$ cat config.mk
export PLATFORM = asap7
export DESIGN_NAME = decode_pipe_stage
export DESIGN_NICKNAME = d
export VERILOG_FILES = /design/src/rtl/decode_pipe_stage.sv
export SDC_FILE = /design/constraint.sdc
export NUM_CORES = 1
export LEC_CHECK = 0
export ABC_CLOCK_PERIOD_IN_PS = 390
export BUFFER_PORTS_ARGS = -buffer_cell BUFx4_ASAP7_75t_R
export CORE_MARGIN = 2
export CORE_UTILIZATION = 55
export CORNER = TC
export CTS_BUF_LIST = BUFx8_ASAP7_75t_R BUFx16f_ASAP7_75t_R
export CTS_CLUSTER_SIZE = 40
export DETAILED_ROUTE_END_ITERATION = 6
export GPL_TIMING_DRIVEN = 0
export MAX_ROUTING_LAYER = M5
export PLACE_DENSITY_LB_ADDON = 0.3
export SYNTH_ARGS = -nofsm -noshare
export SYNTH_HDL_FRONTEND = slang
export SYNTH_SLANG_ARGS = --single-unit
$ cat constraint.sdc
# times in ps, capacitances in fF
create_clock -name clk -period 390 [get_ports clk]
set_input_delay 58.5 -clock clk [delete_from_list [all_inputs] [get_ports clk]]
set_output_delay 58.5 -clock clk [all_outputs]
set_load 2 [all_outputs]
$ cat src/rtl/decode_pipe_stage.sv
// decode_pipe_stage: fetch-to-decode pipeline register with valid/ready, flush, opcode slice and stall counter.
// Define DECODE_SKID_EN for a two-entry skid buffer with a registered in_ready.
module decode_pipe_stage #(
  parameter int PC_W        = 7,
  parameter int INSTR_W     = 32,
  parameter int OPC_LSB     = 21,
  parameter int OPC_W       = 7,
  parameter int STALL_CNT_W = 16
) (
  input  logic                   clk,
  input  logic                   rst_n,
  input  logic                   in_valid,
  output logic                   in_ready,
  input  logic [PC_W-1:0]        pc_in,
  input  logic [INSTR_W-1:0]     instr_in,
  input  logic                   flush,
  output logic                   out_valid,
  input  logic                   out_ready,
  output logic [PC_W-1:0]        pc_out,
  output logic [INSTR_W-1:0]     instr_out,
  output logic [OPC_W-1:0]       opcode_out,
  output logic [STALL_CNT_W-1:0] stall_cnt
);
  localparam logic [STALL_CNT_W-1:0] CNT_ONE = 1;
  logic m_valid;
  logic accept;
  logic consume;
  assign accept     = in_valid && in_ready;
  assign consume    = m_valid && out_ready;
  assign out_valid  = m_valid;
  assign opcode_out = instr_out[OPC_LSB +: OPC_W];
`ifdef DECODE_SKID_EN
  logic               s_valid;
  logic [PC_W-1:0]    s_pc;
  logic [INSTR_W-1:0] s_instr;
  // S only fills while M is stalled, so !s_valid is a safe registered ready
  assign in_ready = !s_valid;
  always_ff @(posedge clk or negedge rst_n) begin
    if (!rst_n) begin
      m_valid   <= 1'b0;
      s_valid   <= 1'b0;
      pc_out    <= '0;
      instr_out <= '0;
      s_pc      <= '0;
      s_instr   <= '0;
    end else if (flush) begin
      m_valid <= 1'b0;
      s_valid <= 1'b0;
    end else if (!m_valid || consume) begin
      m_valid <= s_valid || accept;
      s_valid <= s_valid && accept;
      if (s_valid) begin
        pc_out    <= s_pc;
        instr_out <= s_instr;
      end else if (accept) begin
        pc_out    <= pc_in;
        instr_out <= instr_in;
      end
      if (s_valid && accept) begin
        s_pc    <= pc_in;
        s_instr <= instr_in;
      end
    end else if (accept) begin
      s_valid <= 1'b1;
      s_pc    <= pc_in;
      s_instr <= instr_in;
    end
  end
`else
  assign in_ready = out_ready || !m_valid;
  always_ff @(posedge clk or negedge rst_n) begin
    if (!rst_n) begin
      m_valid   <= 1'b0;
      pc_out    <= '0;
      instr_out <= '0;
    end else if (flush) begin
      m_valid <= 1'b0;
    end else begin
      m_valid <= accept || (m_valid && !consume);
      if (accept) begin
        pc_out    <= pc_in;
        instr_out <= instr_in;
      end
    end
  end
`endif
  always_ff @(posedge clk or negedge rst_n) begin
    if (!rst_n)
      stall_cnt <= '0;
    else if (m_valid && !out_ready && stall_cnt != '1)
      stall_cnt <= stall_cnt + CNT_ONE;
  end
endmodule

Yosys cells after proc, flatten, opt, wreduce, memory -nomap -nowiden
Cells that the tools add are included.
{ "word_totals": {"ram_bits": 0, "output_inout_bits": 64, "mem_bits_ro": 0, "regBits": 56, "in_bits": 44, "memories": 0, "latch_bits": 0} }
{ "classes": {"multipliers": 0, "n_bitwise": 1, "muxes": 1, "n_shift": 0, "order_cmp": 0, "eq_ne": 1, "n_reduce_logical": 11, "add_sub_neg": 1, "div_mod_pow": 0} }
{ "op_table": {"columns": ["operator", "count"], "rows": [
  ["16-bit by 1-bit adder with 16-bit output, second input constant", 1],
  ["16-bit != test, second input constant", 1],
  ["1-bit logical AND", 5],
  ["1-bit logical NOT", 3],
  ["1-bit logical OR", 2],
  ["2-bit AND reduction", 1],
  ["1-bit 2-to-1 mux", 1],
  ["1-bit NOT", 1]
]} }

Logic depth before layout (Yosys ltp)
Gate-level depths: netlist of the first run.
{ "depth": {"word_depth": 5, "depth_mapped": 7} }

Least setup slack after synthesis of the first run
OpenSTA, ideal clock, no wires.
{ "synth_timing": {"path_type": "register -> register", "startpoint": "register stall_cnt[11]", "endpoint": "register stall_cnt[14]", "required_time_ps": 363.2, "path_stages_with_launch": 6, "t_arrival_ps": 234.5, "setup_slack_ps": 128.7, "synth_period_minus_slack_ps": 261.3, "n_path_buf": 1, "setup_ps": 26.8, "cell_sequence": "DFFASRHQNx1 -> OR5x1 -> BUFx3 -> OR4x1 -> OR4x1 -> XNOR2x1"} }
{ "synth_between": {"elab_chain_cells": 2, "word_cells_on_any_way": 3} }
{ "synth_lines": {"columns": ["element", "line_no", "source"], "rows": [
  ["start, declared", "22", "output logic [STALL_CNT_W-1:0] stall_cnt"],
  ["start signal, assigned", "91", "stall_cnt <= stall_cnt + CNT_ONE;"],
  ["parallel branches: the longest is 2 deep, another holds 16-bit by 1-bit adder with 16-bit output", null, null]
]} }
Parallel ways; which one is timed is not known.
A chain may end at the register's enable or synchronous reset.

Final worst setup path of the first run
{ "layout_timing": {"startpoint": "register m_valid (netlist: out_valid)", "endpoint": "register instr_out[29]"} }
{ "layout_between": {"elab_chain_cells": 4} }
{ "layout_lines": {"columns": ["element", "line_no", "source"], "rows": [
  ["start, declared", "25", "logic m_valid;"],
  ["start signal, assigned", "79", "m_valid <= accept || (m_valid && !consume);"],
  ["1-bit logical NOT", "70", "assign in_ready = out_ready || !m_valid;"],
  ["1-bit logical OR", "70", null],
  ["1-bit logical AND", "28", "assign accept = in_valid && in_ready;"],
  ["2-bit AND reduction (no line)", null, null],
  ["end signal, assigned", "82", "instr_out <= instr_in;"],
  ["end, declared", "20", "output logic [INSTR_W-1:0] instr_out,"]
]} }
Every way passes these cells.

==> flow_metrics.py, run 1 <==
metrics = {
    "yosys": {
        "synth_comb_area_leader": "simple AND/OR/NAND/NOR gates",
        "ys_ff_latch": 56,
        "synthXorXnorAreaFrac": 0.0478,
        "async_reset_ff_frac": 1.00,
        "synth_common_cells": "58 x INVx1, 56 x DFFASRHQNx1, 42 x NOR2x1, 39 x AO21x1, 10 x OR3x1",
        "yosys.area_share.adder": 0,
        "yosys.area.top_type_share": 0.566,
        "synth_cells": 259,
        "syn_avg_cell_area_sq_um": 0.145,
        "synth-compound-area-share": 0.109,
        "synth_area_sq_um": 37.5,
        "post-synth-top-count-cell": "INVx1",
        "ys.flop_type": "DFFASRHQNx1",
        "synth_cell_type_count": 24,
        "ys_warn_count": 1,
        "ys_seq_area_frac": 0.566,
        "synthTopCellsByArea": "DFFASRHQNx1 57%, NOR2x1 9.8%, AO21x1 9.1%",
        "yosysTopAreaCell": "DFFASRHQNx1",
        "synth-simple-area-share": 0.171,
    },
    "setup_path": {
        "cp_slowest_stage_delay_ps": 65,
        "critPathKind": "reg2reg",
        "cp-start-kind": "flip-flop",
        "critPathRequiredTime_ps": 422,
        "worst-path-buf-inv": 4,
        "end_kind": "flip-flop",
        "critPathTopFamily": "buffers and inverters",
        "cp_max_fo": 10,
        "crit_top_cell": "BUFx3",
        "worst_ep_arrival_time_ps": 307,
        "cp_slowest_cell": "DFFASRHQNx1",
        "crit_chain": "NOR2x1, INVx2, AND3x1, BUFx3, BUFx4f, BUFx3, AO21x1",
    },
    "cts": {
        "clockBufferDepth": 2,
        "cts.sinks": 56,
        "postCtsSetupBuffers": 0,
        "htreeDepth": 2,
        "cts-root-buf": "BUFx8",
        "cts_buffers": 5,
        "cts_resized": 0,
        "insertion_delay_ps": 50,
        "cts_tree": "built",
        "clk_pin_slew_ps": 19,
        "cts_hold_buf": 0,
    },
    "timing": {
        "finalSetupViolCount": 0,
        "period_share": 0.705,
        "clock_skew_ps": 3.66,
        "worst_pin_slew_ps": 143,
        "final-hold-violation-count": 0,
        "relSlewSlack": 0.553,
        "rsz0062_at_grt": "false",
        "timing.final.ws_setup_ps": 115,
        "fmax_mhz": 3640,
        "final.min_clock_period_ps": 275,
        "maxSlewViolCount": 0,
        "fin_tns_setup_ps": 0,
    },
    "power_and_ir_drop": {
        "p_total_uw": 525,
        "power.density_nw_per_um2": 9740,
        "power_leakage_uw": 0.0380,
        "ir_worst_vdd_v": 0.00273,
    },
    "floorplan": {
        "die_h_um": 12.3,
        "core_area_sq_um": 66.5,
        "initial_core_util": 0.564,
        "ios": 108,
        "die_area_sq_um": 150,
        "fp-row-count": 30,
        "die_w_um": 12.3,
    },
    "global_route": {
        "grt-ovfl-total": 0,
        "grt_pass1_vias": 2646,
        "grt_max_degree": 57,
        "track_usage": 0.0928,
        "grt_pass1_wl_mm": 1.37,
    },
    "finish": {
        "multiInputGateArea_sq_um": 12.3,
        "nets": 472,
        "regArea_sq_um": 21.2,
        "fillCellCount": 336,
        "area_growth_pct": 43.6,
        "insertedDiodeCount": 0,
        "drive_above_1_share": 0.352,
    },
    "placement": {
        "dp_hpwl_um": 701,
        "post-place-ws_ps": 109,
        "port_buffers": 107,
        "place_congestion": 0.600,
    },
    "drt": {
        "drt-total-wl_um": 863,
        "drt-wirelength-per-cell_um": 1.76,
        "antenna_left": 0,
        "vias_per_cell": 5.66,
        "firstDrtPassIters": 3,
        "drtIter0Drc": 94,
        "drcViolationCount": 0,
        "route.vias.total": 2768,
    },
    "hold_path": {
        "hold_class": "in2async",
    },
    "flow_run": {
        "drv_cap": 0,
    },
    "outcome": {
        "outcome": "completed",
    },
}
power by group:
group          switching [uW]  leakage [uW]  internal [uW]
combinational            84.5        0.0264            110
sequential               29.0       0.00984            187
clock                    52.3       0.00175           62.0
final timing paths:
path / startpoint / endpoint / slack [ps] / cells past startpoint
min in group clk: instr_in[10] / instr_out[10]$_DFFE_PN0P_ / 34 / 2
max: out_valid$_DFF_PN0_ / instr_out[29]$_DFFE_PN0P_ / 115 / 7
max reg2reg: out_valid$_DFF_PN0_ / instr_out[29]$_DFFE_PN0P_ / 115 / 7
min reg2reg: stall_cnt[15]$_DFFE_PN0P_ / stall_cnt[15]$_DFFE_PN0P_ / 60 / 1
max in group asynchronous: rst_n / instr_out[5]$_DFFE_PN0P_ / 321 / 1
min: rst_n / pc_out[2]$_DFFE_PN0P_ / 26 / 1
through the flow:
stage | cells | hold slack (ps) | area (sq um) | utilization
3_3_place_gp | 481 | 58.2 | 52.6 | 0.791
2_1_floorplan | 314 | 37.3 | 39.9 | -
3_5_place_dp | 481 | 60.8 | 52.6 | 0.791
5_1_grt | 489 | 30.8 | 53.9 | 0.811
6_report | 489 | 26.1 | 53.9 | 0.811
4_1_cts | 489 | 34.0 | 53.9 | 0.811
kinds of logic (layout without fill, tap and decap cells):
| kind of cell | count (synthesis) | after routing |
|---|---|---|
| buffers and inverters | 76 | 191 |
| and+or+nand+nor | 70 | 70 |
| DFF | 56 | 56 |
| AOI/OAI and AO/OA | 45 | 45 |
| xor gates and xnor gates | 11 | 11 |
| other | 1 | 56 |
sequential cells by signal (all words and copies together), names as in the netlist:
signal     flops
out_valid      1
stall_cnt     16
instr_out     32
pc_out         7
worst register-to-register path, stage delays in order, from the launching register on:
cell,delay [ps]
DFFASRHQNx1,65
NOR2x1,27
INVx2,25
AND3x1,29
BUFx3,23
BUFx4f,29
BUFx3,33
AO21x1,26
layout by cell type, fill, tap and decap left out, types with 9 or more instances in the layout:
master	netlist	layout
AO21x1	39	39
BUFx2	9	9
BUFx4	0	107
DFFASRHQNx1	56	56
INVx1	58	58
NOR2x1	42	42
OR3x1	10	10
TIEHIx1	1	56
XNOR2x2	9	9
per-layer routing:
layer  up-vias  routed length, um  part of all wire  global-route usage
M1        1056                  -                 -                   -
M7           -                  0                 0                   -
M5           0                 79             0.092              0.0395
M2        1436                297              0.34               0.150
M6           0                  0                 0                   -
M4          63                111              0.13              0.0322
M3         213                375              0.43               0.130
layout make-up:
| cell class | instances | area share |
|---|---|---|
| Sequential cell | 56 | 0.394 |
| Timing Repair Buffer | 107 | 0.203 |
| Tie cell | 56 | 0.0454 |
| Tap cell | 60 | 0.0325 |
| Clock buffer | 7 | 0.0227 |
| Clock inverter | 1 | 0.00135 |
| Multi-Input combinational cell | 126 | 0.228 |
| Buffer | 17 | 0.0257 |
| Inverter | 59 | 0.0481 |
No activity file was read; power rests on OpenSTA's default activity.
==> run 2: changes to the inputs <==
Settings changed: ABC_AREA set to 1, ABC_CLOCK_PERIOD_IN_PS 390 to 250, CORE_UTILIZATION 55 to 47.
Clock period 390 ps to 250 ps, I/O delays scaled along.
==> run 2 against run 1 <==
Effect of this change: sequential power grew 50%; via count is 11% higher; non-clock buffer count up 20.
==> flow_metrics.py, run 2 <==
metrics = {
    "placement": {
        "port_buffers": 107,
        "dpl_cell_area_sq_um": 57.4,
        "dp_hpwl_um": 769,
        "place_inst": 532,
        "place_congestion": 0.553,
    },
    "floorplan": {
        "die_w_um": 13.5,
        "fp-row-count": 34,
        "core_area_sq_um": 86.3,
        "die_h_um": 13.5,
        "ios": 108,
        "die_area_sq_um": 181,
        "initial_core_util": 0.488,
    },
    "global_route": {
        "grt_pass1_wl_mm": 1.51,
        "grt-ovfl-total": 0,
        "grt_pass1_vias": 2909,
        "grt_max_degree": 57,
        "track_usage": 0.0847,
    },
    "timing": {
        "fin_hold_ws_ps": 6.71,
        "relSlewSlack": 0.591,
        "worst_pin_slew_ps": 131,
        "period_share": 0.986,
        "final-hold-violation-count": 0,
        "maxSlewViolCount": 0,
        "finalSetupViolCount": 0,
        "fin_tns_setup_ps": 0,
        "fmax_mhz": 4060,
        "final.min_clock_period_ps": 247,
        "clock_skew_ps": 4.05,
    },
    "power_and_ir_drop": {
        "switchingPower_uw": 272,
        "power_leakage_uw": 0.0481,
        "p_int_uw": 542,
        "pwr-share-comb": 0.400,
        "swShare": 0.334,
        "clkPwrFrac": 0.203,
        "p_total_uw": 814,
        "seqPwrFrac": 0.397,
        "ir_worst_vdd_v": 0.00551,
        "power.density_nw_per_um2": 13400,
    },
    "cts": {
        "cts.sinks": 56,
        "clockBufferDepth": 2,
        "insertion_delay_ps": 51,
        "cts_tree": "built",
        "cts-root-buf": "BUFx8",
        "cts_buffers": 5,
        "clk_pin_slew_ps": 23,
        "htreeDepth": 2,
    },
    "drt": {
        "wirelength_m2_um": 342,
        "drt-total-wl_um": 982,
        "firstDrtPassIters": 3,
        "route.vias.total": 3076,
        "drcViolationCount": 0,
        "routed-wl-m4_um": 120,
        "vias_per_cell": 5.48,
        "drtIter0Drc": 75,
        "dr_wl_m3_um": 431,
        "drt-wirelength-per-cell_um": 1.75,
        "antenna_left": 0,
    },
    "yosys": {
        "async_reset_ff_frac": 1.00,
        "post-synth-top-count-cell": "INVx1",
        "ys_ff_latch": 56,
        "ys_warn_count": 1,
        "yosys.area.top_type_share": 0.504,
        "synth_common_cells": "61 x INVx1, 57 x NAND2x1, 56 x DFFASRHQNx1, 39 x OA21x2, 24 x NOR2x1",
        "ys.flop_type": "DFFASRHQNx1",
        "yosysTopAreaCell": "DFFASRHQNx1",
        "syn_avg_cell_area_sq_um": 0.139,
        "ys_seq_area_frac": 0.504,
        "synth_cells": 302,
        "synthTopCellsByArea": "DFFASRHQNx1 50%, NAND2x1 12%, OA21x2 9.4%",
        "synth_cell_type_count": 22,
        "synth_area_sq_um": 42.1,
    },
    "setup_path": {
        "end_kind": "flip-flop",
        "timing.rr.start": "stall_cnt[5]$_DFFE_PN0P_",
        "crit_chain": "NOR2x1, NAND2x1, NOR2x2, BUFx3, AO21x1, XOR2x2",
        "cp.depth": 6,
        "cp_max_fo": 7,
        "critPathKind": "reg2reg",
        "cp-start-kind": "flip-flop",
        "cp_slowest_stage_delay_ps": 71,
        "critPathRequiredTime_ps": 283,
        "worst_ep_arrival_time_ps": 279,
        "timing.rr.end": "stall_cnt[2]$_DFFE_PN0P_",
        "reg2reg_slack_ps": 3,
        "critPathTopFamily": "simple AND/OR/NAND/NOR gates",
        "cp_slowest_cell": "DFFASRHQNx1",
        "worst-path-buf-inv": 1,
        "reg2regPathDepth": 6,
    },
    "outcome": {
        "outcome": "completed",
    },
    "finish": {
        "finalInstanceArea_sq_um": 60.7,
        "regMostFlops": "instr_out",
        "final_cell_mix": "107 x BUFx4, 61 x INVx1, 56 x NAND2x1, 56 x DFFASRHQNx1, 56 x TIEHIx1",
        "reg.largest.list": "instr_out (32), stall_cnt (16), pc_out (7)",
        "insertedDiodeCount": 0,
        "area_growth_pct": 44.1,
        "final_common_cell": "BUFx4",
        "drive_above_1_share": 0.438,
        "fin_cells": 561,
        "largest_register_ffs": 32,
        "nets": 536,
    },
    "flow_run": {
        "drv_cap": 0,
    },
    "hold_path": {
        "hold_class": "in2async",
    },
}
run 2: cell types whose count changed in the layout (fill, tap and decap cells not counted), moves of 5 or more:
cell and delta:
AND2x2 +5, AO21x1 -36, AOI21x1 +7, BUFx3 +19, NAND2x1 +55, NOR2x1 -18, NOR2x2 +5, OA21x2 +37
OR3x1 -9, XNOR2x2 -9, XOR2x2 +6
run 2: timing repair:
action / in CTS / in global routing
setup buffers: 10 / 10
gates resized for setup: 1 / 3
endpoints found under the setup margin: 34 / 42
hold buffers: 1 / 0
endpoints found under the hold margin: 1 / 0
pin swaps: 2 / 4
run 2: per-layer routing:
| layer | vias to the layer above | part of all wire | global-route usage |
|---|---|---|---|
| M4 | 64 | 0.12 | 0.0319 |
| M2 | 1607 | 0.35 | 0.136 |
| M7 | - | 0 | - |
| M1 | 1204 | - | - |
| M6 | 0 | 0 | - |
| M5 | 0 | 0.090 | 0.0365 |
| M3 | 201 | 0.44 | 0.118 |
run 2: how the worst max path moves through the flow:
stage / from / end / slack [ps]
after floorplan: stall_cnt[1]$_DFFE_PN0P_ / stall_cnt[8]$_DFFE_PN0P_ / 0.7
after global placement: stall_cnt[1]$_DFFE_PN0P_ / stall_cnt[8]$_DFFE_PN0P_ / -15
after detailed placement: stall_cnt[1]$_DFFE_PN0P_ / stall_cnt[8]$_DFFE_PN0P_ / -18
after CTS: out_valid$_DFF_PN0_ / instr_out[30]$_DFFE_PN0P_ / -2
after global routing: stall_cnt[5]$_DFFE_PN0P_ / stall_cnt[1]$_DFFE_PN0P_ / -0.4
final: stall_cnt[5]$_DFFE_PN0P_ / stall_cnt[2]$_DFFE_PN0P_ / 3
run 2: cells by family (layout without fill, tap and decap cells):
family                 count (synthesis)  count (layout)  share of synthesized area
AO/OA/AOI/OAI                         55              55                      0.137
XOR/XNOR                               9               9                     0.0353
buffers and inverters                 80             216                     0.0973
flip-flops                            56              56                      0.504
other                                  1              56                    0.00104
AND/OR/NAND/NOR                      101             101                      0.226
run 2: worst reg2reg max path, stage by stage, from the launching register on:
cell         delay [ps]
DFFASRHQNx1          71
NOR2x1               24
NAND2x1              23
NOR2x2               28
BUFx3                27
AO21x1               22
XOR2x2               33
run 2: per-stage QoR:
stage / util / worst slack [ps]
6_report: 0.704 / 3.47
5_1_grt: 0.704 / -0.430
4_1_cts: 0.693 / -2.21
3_5_place_dp: 0.666 / -17.9
3_3_place_gp: 0.666 / -14.8
2_1_floorplan: - / 0.659
run 2: area by class of cell:
cell class | instances | area [sq um]
tie cells | 56 | 2.45
flip-flops and latches | 56 | 21.2
fillers | 486 | 25.6
inverters | 64 | 2.84
clock buffers | 5 | 0.875
clock inverters | 3 | 0.467
plain buffers | 16 | 1.30
well taps | 68 | 1.98
multi-input cells | 165 | 16.8
repair buffers | 128 | 12.7
run 2: power groups by stage:
| stage | clock, uW | combinational, uW | sequential [uW] |
|---|---|---|---|
| after CTS | 169 | 312 | 325 |
| after global routing | 176 | 344 | 326 |
| after floorplan | 0 | 175 | 329 |
| final | 165 | 326 | 324 |
| after global placement | 0 | 298 | 333 |
| after detailed placement | 0 | 300 | 334 |
